==> src/rtl/cpu_pkg.sv <==
// Shared types and constants for the instruction-fetch sequencer: FSM encoding,
// redirect source codes and the default end-of-program instruction word.
package cpu_pkg;

    typedef enum logic [1:0] {
        IFC_RUN   = 2'b00,
        IFC_REDIR = 2'b01,
        IFC_DRAIN = 2'b10,
        IFC_DONE  = 2'b11
    } ifc_state_e;

    localparam logic [1:0] REDIR_NONE = 2'b00;
    localparam logic [1:0] REDIR_BR   = 2'b01;
    localparam logic [1:0] REDIR_J    = 2'b10;
    localparam logic [1:0] REDIR_JR   = 2'b11;

    localparam logic [31:0] HALT_WORD_DEFAULT = 32'hFFFF_FFFF;

    // Width of a counter that must reach n-1; never narrower than one bit.
    function automatic int cnt_width(input int n);
        return (n > 1) ? $clog2(n) : 1;
    endfunction

endpackage

==> src/rtl/if_fetch_ctrl_if.sv <==
// Bundle between the fetch sequencer (master) and the IF/ID/imem side (slave).
interface if_fetch_ctrl_if;
    // redir_valid has no ready: a request is taken in the cycle it is seen unless
    // hazard_stall is high, in which case ID holds and re-asserts it later.
    logic        hazard_stall;
    logic        redir_valid;
    logic [1:0]  redir_sel;
    logic [31:0] br_target;
    logic [31:0] j_target;
    logic [31:0] jr_target;
    logic [31:0] inst_in;
    logic [31:0] pc_out;
    logic [31:0] pc_plus4;
    logic        ifid_we;
    logic        ifid_flush;

    modport master (
        input  hazard_stall, redir_valid, redir_sel,
        input  br_target, j_target, jr_target, inst_in,
        output pc_out, pc_plus4, ifid_we, ifid_flush
    );

    modport slave (
        output hazard_stall, redir_valid, redir_sel,
        output br_target, j_target, jr_target, inst_in,
        input  pc_out, pc_plus4, ifid_we, ifid_flush
    );
endinterface

==> src/rtl/if_drain_counter.sv <==
// Loadable up-counter with clear and enable; tc flags the last drain cycle.
module if_drain_counter
    import cpu_pkg::*;
#(
    parameter int DRAIN_CYCLES = 7
) (
    input  logic                              clk,
    input  logic                              rst,
    input  logic                              clr,
    input  logic                              en,
    input  logic                              load,
    input  logic [cnt_width(DRAIN_CYCLES)-1:0] load_val,
    output logic [cnt_width(DRAIN_CYCLES)-1:0] count,
    output logic                              tc
);
    localparam int W = cnt_width(DRAIN_CYCLES);

    always_ff @(posedge clk) begin
        if (rst || clr) begin
            count <= '0;
        end else if (load) begin
            count <= load_val;
        end else if (en) begin
            count <= count + W'(1);
        end
    end

    assign tc = (count == W'(DRAIN_CYCLES - 1));
endmodule

==> src/rtl/if_fetch_ctrl.sv <==
// IF-stage sequencer: owns the PC, arbitrates stalls against redirects, and
// drains the pipeline for a fixed time after program end before raising fin_sign.
module if_fetch_ctrl
    import cpu_pkg::*;
#(
    parameter logic [31:0] RESET_PC     = 32'h0000_0000,
    parameter logic [31:0] HALT_WORD    = HALT_WORD_DEFAULT,
    parameter int          IMEM_WORDS   = 512,
    parameter int          DRAIN_CYCLES = 7
) (
    input  logic                  CLOCK,
    input  logic                  RESET,
    if_fetch_ctrl_if.master       bus,
    output logic                  fin_sign,
    output logic [1:0]            state_out
);
    localparam int          CW       = cnt_width(DRAIN_CYCLES);
    localparam logic [31:0] PC_LIMIT = 32'(4 * IMEM_WORDS);

    ifc_state_e    state, state_next;
    logic [31:0]   pc, pc_next, redir_pc;
    logic          take_redir, halt_hit, cnt_clr, cnt_en, cnt_tc;
    logic [CW-1:0] cnt;

    // Redirects are only accepted from RUN; REDIR masks a repeated request.
    assign take_redir = (state == IFC_RUN) && bus.redir_valid && (bus.redir_sel != REDIR_NONE);
    assign halt_hit   = (bus.inst_in == HALT_WORD) || (pc >= PC_LIMIT);

    always_comb begin
        case (bus.redir_sel)
            REDIR_BR: redir_pc = bus.br_target;
            REDIR_J:  redir_pc = bus.j_target;
            REDIR_JR: redir_pc = bus.jr_target;
            default:  redir_pc = pc;
        endcase
    end

    always_ff @(posedge CLOCK) begin
        if (RESET) begin
            state    <= IFC_RUN;
            pc       <= RESET_PC;
            fin_sign <= 1'b0;
        end else begin
            state <= state_next;
            pc    <= pc_next;
            if (state == IFC_DRAIN && cnt_tc) begin
                fin_sign <= 1'b1;
            end
        end
    end

    always_comb begin
        state_next = state;
        pc_next    = pc;
        cnt_clr    = 1'b0;
        cnt_en     = 1'b0;
        case (state)
            IFC_RUN, IFC_REDIR: begin
                if (bus.hazard_stall) begin
                    state_next = state;
                end else if (take_redir) begin
                    pc_next    = redir_pc;
                    state_next = IFC_REDIR;
                end else if (halt_hit) begin
                    cnt_clr    = 1'b1;
                    state_next = IFC_DRAIN;
                end else begin
                    pc_next    = pc + 32'd4;
                    state_next = IFC_RUN;
                end
            end
            IFC_DRAIN: begin
                cnt_en = 1'b1;
                if (cnt_tc) begin
                    state_next = IFC_DONE;
                end
            end
            default: state_next = IFC_DONE;
        endcase
    end

    always_comb begin
        bus.ifid_we    = 1'b0;
        bus.ifid_flush = 1'b0;
        if (!RESET) begin
            case (state)
                IFC_RUN, IFC_REDIR: begin
                    if (!bus.hazard_stall) begin
                        bus.ifid_we    = 1'b1;
                        bus.ifid_flush = take_redir || halt_hit;
                    end
                end
                IFC_DRAIN: begin
                    bus.ifid_we    = 1'b1;
                    bus.ifid_flush = 1'b1;
                end
                default: begin
                    bus.ifid_we    = 1'b0;
                    bus.ifid_flush = 1'b0;
                end
            endcase
        end
    end

    if_drain_counter #(
        .DRAIN_CYCLES(DRAIN_CYCLES)
    ) u_drain_counter (
        .clk      (CLOCK),
        .rst      (RESET),
        .clr      (cnt_clr),
        .en       (cnt_en),
        .load     (1'b0),
        .load_val ('0),
        .count    (cnt),
        .tc       (cnt_tc)
    );

    assign bus.pc_out   = pc;
    assign bus.pc_plus4 = pc + 32'd4;
    assign state_out    = state;
endmodule

==> src/flat_wrapper.sv <==
// flat-port wrapper written by rule: the top's interface ports become plain ports
module if_fetch_ctrl_flat import cpu_pkg::*;
#(
    parameter logic [31:0] RESET_PC     = 32'h0000_0000,
    parameter logic [31:0] HALT_WORD    = HALT_WORD_DEFAULT,
    parameter int          IMEM_WORDS   = 512,
    parameter int          DRAIN_CYCLES = 7
)
  (CLOCK, RESET, fin_sign, state_out, bus_hazard_stall, bus_redir_valid, bus_redir_sel, bus_br_target, bus_j_target, bus_jr_target, bus_inst_in, bus_pc_out, bus_pc_plus4, bus_ifid_we, bus_ifid_flush);
  if_fetch_ctrl_if bus_i ();
  input  logic CLOCK;
  input  logic RESET;
  output logic fin_sign;
  output logic [1:0] state_out;
  input wire logic [$bits(bus_i.hazard_stall)-1:0] bus_hazard_stall;
  input wire logic [$bits(bus_i.redir_valid)-1:0] bus_redir_valid;
  input wire logic [$bits(bus_i.redir_sel)-1:0] bus_redir_sel;
  input wire logic [$bits(bus_i.br_target)-1:0] bus_br_target;
  input wire logic [$bits(bus_i.j_target)-1:0] bus_j_target;
  input wire logic [$bits(bus_i.jr_target)-1:0] bus_jr_target;
  input wire logic [$bits(bus_i.inst_in)-1:0] bus_inst_in;
  output wire logic [$bits(bus_i.pc_out)-1:0] bus_pc_out;
  output wire logic [$bits(bus_i.pc_plus4)-1:0] bus_pc_plus4;
  output wire logic [$bits(bus_i.ifid_we)-1:0] bus_ifid_we;
  output wire logic [$bits(bus_i.ifid_flush)-1:0] bus_ifid_flush;
  assign bus_i.hazard_stall = bus_hazard_stall;
  assign bus_i.redir_valid = bus_redir_valid;
  assign bus_i.redir_sel = bus_redir_sel;
  assign bus_i.br_target = bus_br_target;
  assign bus_i.j_target = bus_j_target;
  assign bus_i.jr_target = bus_jr_target;
  assign bus_i.inst_in = bus_inst_in;
  assign bus_pc_out = bus_i.pc_out;
  assign bus_pc_plus4 = bus_i.pc_plus4;
  assign bus_ifid_we = bus_i.ifid_we;
  assign bus_ifid_flush = bus_i.ifid_flush;
  if_fetch_ctrl #(.RESET_PC(RESET_PC), .HALT_WORD(HALT_WORD), .IMEM_WORDS(IMEM_WORDS), .DRAIN_CYCLES(DRAIN_CYCLES)) u_core (.CLOCK(CLOCK), .RESET(RESET), .bus(bus_i), .fin_sign(fin_sign), .state_out(state_out));
endmodule
==> config.mk <==
export PLATFORM = asap7
export DESIGN_NAME = if_fetch_ctrl_flat
export DESIGN_NICKNAME = d
export VERILOG_FILES = /design/src/rtl/cpu_pkg.sv /design/src/rtl/if_fetch_ctrl_if.sv /design/src/rtl/if_drain_counter.sv /design/src/rtl/if_fetch_ctrl.sv /design/src/flat_wrapper.sv
export SDC_FILE = /design/constraint.sdc
export NUM_CORES = 1
export LEC_CHECK = 0
export ABC_AREA = 1
export BUFFER_PORTS_ARGS = -buffer_cell BUFx2_ASAP7_75t_R
export CAP_MARGIN = 15
export CORE_MARGIN = 1
export CORE_UTILIZATION = 49
export CORNER = BC
export DETAILED_ROUTE_END_ITERATION = 12
export GPL_TIMING_DRIVEN = 1
export PLACE_DENSITY = 0.83
export RECOVER_POWER = 100
export SETUP_SLACK_MARGIN = 5.0
export SLEW_MARGIN = 20
export SYNTH_ARGS = -nofsm -noshare
export SYNTH_HDL_FRONTEND = slang
export SYNTH_SLANG_ARGS = --single-unit
==> constraint.sdc <==
# times in ps, capacitances in fF
create_clock -name CLOCK -period 215 [get_ports CLOCK]
set_clock_uncertainty 5 [all_clocks]
set_input_delay 10.75 -clock CLOCK [delete_from_list [all_inputs] [get_ports CLOCK]]
set_output_delay 10.75 -clock CLOCK [all_outputs]
set_load 2 [all_outputs]
After elaboration in Yosys (flattened, before gate mapping)
Index checks and enable logic that the tools add are counted.
- add/subtract/negate cells: 2
- magnitude comparators: 1
- eq/ne operators: 11
- muxes and demuxes: 19
- bitwise logic cells: 1
- reduce and logical (&&, ||, !) cells: 11
- operators by type and width (operator ; count):
    $pmux W32 S3 ; 1
    $mux W32 ; 2
    $add A32 B3 Y32 const B ; 1
    $eq A32 B32 Y1 const B ; 1
    $ge A32 B12 Y1 const B ; 1
    $mux W1 ; 9
    $mux W2 ; 4
    $eq A2 B2 Y1 const B ; 3
    $eq A2 B1 Y1 const B ; 2
    $ne A2 B1 Y1 const B ; 2
    $ne A4 B4 Y1 const B ; 1
    $pmux W1 S2 ; 2
    $pmux W2 S2 ; 1
    $reduce_and A4 Y1 ; 1
    $add A3 B1 Y3 const B ; 1
    $eq A3 B3 Y1 const B ; 1
    $logic_and A1 B1 Y1 ; 3
    $logic_or A1 B1 Y1 ; 3
    $logic_not A2 Y1 ; 1
    $ne A2 B2 Y1 const B ; 1
    $reduce_and A2 Y1 ; 1
    $reduce_bool A2 Y1 ; 1
    $reduce_or A2 Y1 ; 1
    $not A1 Y1 ; 1
- bits in registers: 38
- input bits: 134
- output and inout port bits: 69

Depth between registers and ports, before layout
- word-level depth: 7
- gate-level depth with buffers: 11
- depth with buffers taken out: 10

Cells and area by module
Synthesis repeated with hierarchy kept, for this count alone.
- cells, all modules: 522
- area total of the unflattened synthesis: 58.845 um^2
- modules (own cells, without submodules) (module ; instances ; cells an instance ; area an instance (um^2) ; sequential area each (um^2)):
    if_fetch_ctrl ; 1 ; 497 ; 55.419 ; 10.206
    if_drain_counter ; 1 ; 25 ; 3.426 ; 0.875

Worst setup path after synthesis
OpenSTA, ideal clock, no wires.
- path kind: register to output
- from: register u_core.pc[2] (netlist: u_core.bus.pc_out[2])
- to: output bus_pc_plus4[24]
- arrival time: 193.7 ps
- slack: 5.5 ps
- cell stages (with the launch flop): 9
- buffers on the path: 0
- cell sequence: DFFHQNx1 NOR2x2 NAND2x2 NOR2x2 NAND3x2 NOR2x2 NAND2x1 NOR2x1 XOR2x2
- longest elaborated chain between the ends: 1
- ends and longest elaborated chain (item ; RTL line ; source):
    start, declared ; if_fetch_ctrl.sv:21 ; logic [31:0] pc, pc_next, redir_pc;
    start signal, assigned ; if_fetch_ctrl.sv:45 ; pc <= pc_next;
    $add A32 B3 Y32 ; if_fetch_ctrl.sv:119 ; assign bus.pc_plus4 = pc + 32'd4;
    end, declared ; flat_wrapper.sv:23 ; output wire logic [$bits(bus_i.pc_plus4)-1:0] bus_pc_plus4;
No other way between the ends.

Worst setup path after layout
- from: register u_core.pc[7] (netlist: u_core.bus.pc_out[7])
- to: output bus_pc_plus4[27]
Same word-level chain as after synthesis.

==> impl_metrics.yaml <==
route:
  vias: 5210
  drt-m2-wl_microns: 484
  drt.antenna.violating_nets: 0
  finalWirelength_microns: 1530
  drtIter0Drc: 96
  wl_m4_microns: 212
  viasPerCell: 6.45
  remaining_drc_errors: 0
  dr.pass1.iters: 4
  wl_per_cell_microns: 1.90
  routed-wl-m3_microns: 739
die:
  core_area_sq_um: 107
  ios: 203
  fp.dieW_microns: 12.5
  start_util_pct: 50.4
  std_cell_rows: 38
  die_area_sq_um: 156
  die_height_microns: 12.5
critical_path:
  rrSetupSlack_ps: -3
  cp_max_fo: 4
  endpoint_kind: "output port"
  rr_startpoint: "u_core.bus.pc_out[7]$_SDFFE_PP0P_"
  reg2reg_to: "u_core.bus.pc_out[26]$_SDFFE_PP0P_"
  worst-setup-path-type: "register to output port"
  worstPathRequired_ps: 199
  r2r_cells: 11
  critPathLaunchType: "register"
  critPathLaunch: "u_core.bus.pc_out[7]$_SDFFE_PP0P_"
  cp_data_arrival_time_ps: 229
  critPathCapture: "bus_pc_plus4[27]"
logic_synthesis:
  avgSynthCellArea_sq_um: 0.120
  yosys.area.top_type_share_pct: 20.5
  ys_seq_area_share_pct: 20.5
  netlist_area_sq_um: 54.1
  async_reset_ff_share_pct: 0
  synth-seq-cells: 38
  ys_warn_count: 1
  ys_types: 32
  synthTopCellsByArea: "DFFHQNx1, AOI21x1, XOR2x2"
  synth_most_common_cell: "AOI21x1"
  synth_area_leader_cell: "DFFHQNx1"
  ys.flop_type: "DFFHQNx1"
  syn_inst: 451
  syn_nets: 585
  yosys-top-cells-count: "AOI21x1, INVx1, NAND2x1"
power_and_ir_drop:
  ir_worst_vdd_v: 0.00719
  p_leak_nw: 52.1
  p_per_area_nw_per_um2: 20500
final_layout:
  postLayoutCellArea_sq_um: 78.2
  final_cells: 808
  area_growth_pct: 44.6
  postLayoutCoreUtil_pct: 72.8
  fin_nets: 865
  drive_above_1_share_pct: 56.7
  n_antenna_cell: 0
clock_tree:
  clk_pin_slew_ps: 30
  numCtsBuffers: 5
  clk_path_buf_depth: 2
  cts_root_buf: "BUFx2"
  cts_tree: "built"
  cts_max_level: 2
  clk_latency_ps: 41
  numClockSinks: 38
timing:
  whs_ps: 0.246
  fmaxAchievable_mhz: 4080
  rsz0062_at_grt: "yes"
  timing.final.ws_setup_ps: -30.1
  setup_viol: 24
  hold_viol: 0
  period_needed_ps: 245
  slew-limit-headroom_pct: 76.8
  fin_crit_sh_pct: 114
  maxSlewViolCount: 0
  worst_slew_pin_slew_ps: 74.1
placement:
  place_ws_ps: 7.07
  port-buffer-count: 202
  dp_cells: 734
  gp_congestion: 0.553
  dpl-instance-area_sq_um: 71.0
  dpl.hpwl_microns: 1240
outcome:
  status: "finished, violations left"
  violations: "negative setup slack"
grt:
  grt_pass1_vias: 5234
  grt_pass1_wl_microns: 2360
  grt_max_degree: 34
  grt_overflow_total: 0
  grt_usage_pct: 11.8
worst_hold_path:
  min_path_type: "primary input to register"
  min_from: "bus_jr_target[19]"
flow_run:
  drv_cap: 0
-- cell usage in the layout (no fill, tap or decap), drive strengths merged --
cell	instances
AO21	24
AND3	11
OA21	13
XOR2	25
OR4	1
NAND3	7
AO221	14
OR5	1
AND4	6
OR2	2
AOI21	49
NOR2	38
INV	54
NOR3	4
AOI22	5
BUF	306
OAI21	31
NAND2	45
DFFHQN	38
AO22	14
OR3	1
AND2	43
-- power breakdown --
group | leakage [nW] | internal, mW | total [mW] | switching (mW)
Combinational | 44.7 | 0.458 | 0.944 | 0.486
Clock | 1.18 | 0.158 | 0.261 | 0.103
Sequential | 6.21 | 0.359 | 0.402 | 0.0426
Total | 52.1 | 0.975 | 1.61 | 0.632
-- flip-flops by register name, summed over array words and instances (netlist names) --
| signal | cells |
|---|---|
| u_core.bus.pc_out | 32 |
| u_core.u_drain_counter.count | 3 |
| u_core.state_out | 2 |
| u_core.fin_sign | 1 |
-- stage by stage --
stage	TNS [ps]	total power [mW]
after global placement	0	1.27
after detailed placement	0	1.28
after floorplan	0	1.05
after global routing	-666	1.65
final	-486	1.61
after CTS	-399	1.57
-- critical path, cell delays in order, from the launching register on --
cell	delay, ps
DFFHQNx1	44
NOR2x1	14
NAND2x1	17
NOR2x2	18
BUFx6f	18
NAND3x2	16
NOR2x2	17
XOR2x2	27
BUFx3	13
-- repair_timing --
item	CTS	global route
endpoints found under the hold margin	18	0
gates cloned	0	2
hold buffers	37	0
resized for setup	20	13
setup buffers	16	11
pin swaps	21	14
endpoints found under the setup margin	22	50
-- per-layer routing --
layer	part of all wire (%)	global-route usage, %
M4	14	5.34
M7	0	0
M5	6.3	3.96
M3	48	24.4
M2	32	23.7
M6	0	0
-- how the worst min path moves through the flow --
stage | endpoint | cells past startpoint | slack [ps]
3_5_place_dp | u_core.bus.pc_out[4]$_SDFFE_PP0P_ | 2 | 20
6_report | u_core.bus.pc_out[19]$_SDFFE_PP0P_ | 5 | 0.2
4_1_cts | u_core.bus.pc_out[16]$_SDFFE_PP0P_ | 5 | 0.5
5_1_grt | u_core.bus.pc_out[16]$_SDFFE_PP0P_ | 5 | 0.4
3_3_place_gp | u_core.bus.pc_out[21]$_SDFFE_PP0P_ | 2 | 21
2_1_floorplan | u_core.bus.pc_out[21]$_SDFFE_PP0P_ | 2 | 18
-- cell families after synthesis --
group | after synthesis | synth area share (%)
xor gates and xnor gates | 25 | 7.41
buffers and inverters | 79 | 10.2
DFF | 38 | 20.5
and+or+nand+nor | 159 | 29.9
AOI/OAI and AO/OA | 150 | 32.1
-- cell type report --
class                   count  area [sq um]
fillers                   532          29.2
flip-flops and latches     38          11.1
clock buffers               7          1.24
clock inverters             1        0.0729
repair buffers            299          23.4
well taps                  76          2.22
inverters                  53          2.43
multi-input cells         334          37.8
No activity file was read; power rests on OpenSTA's default activity.
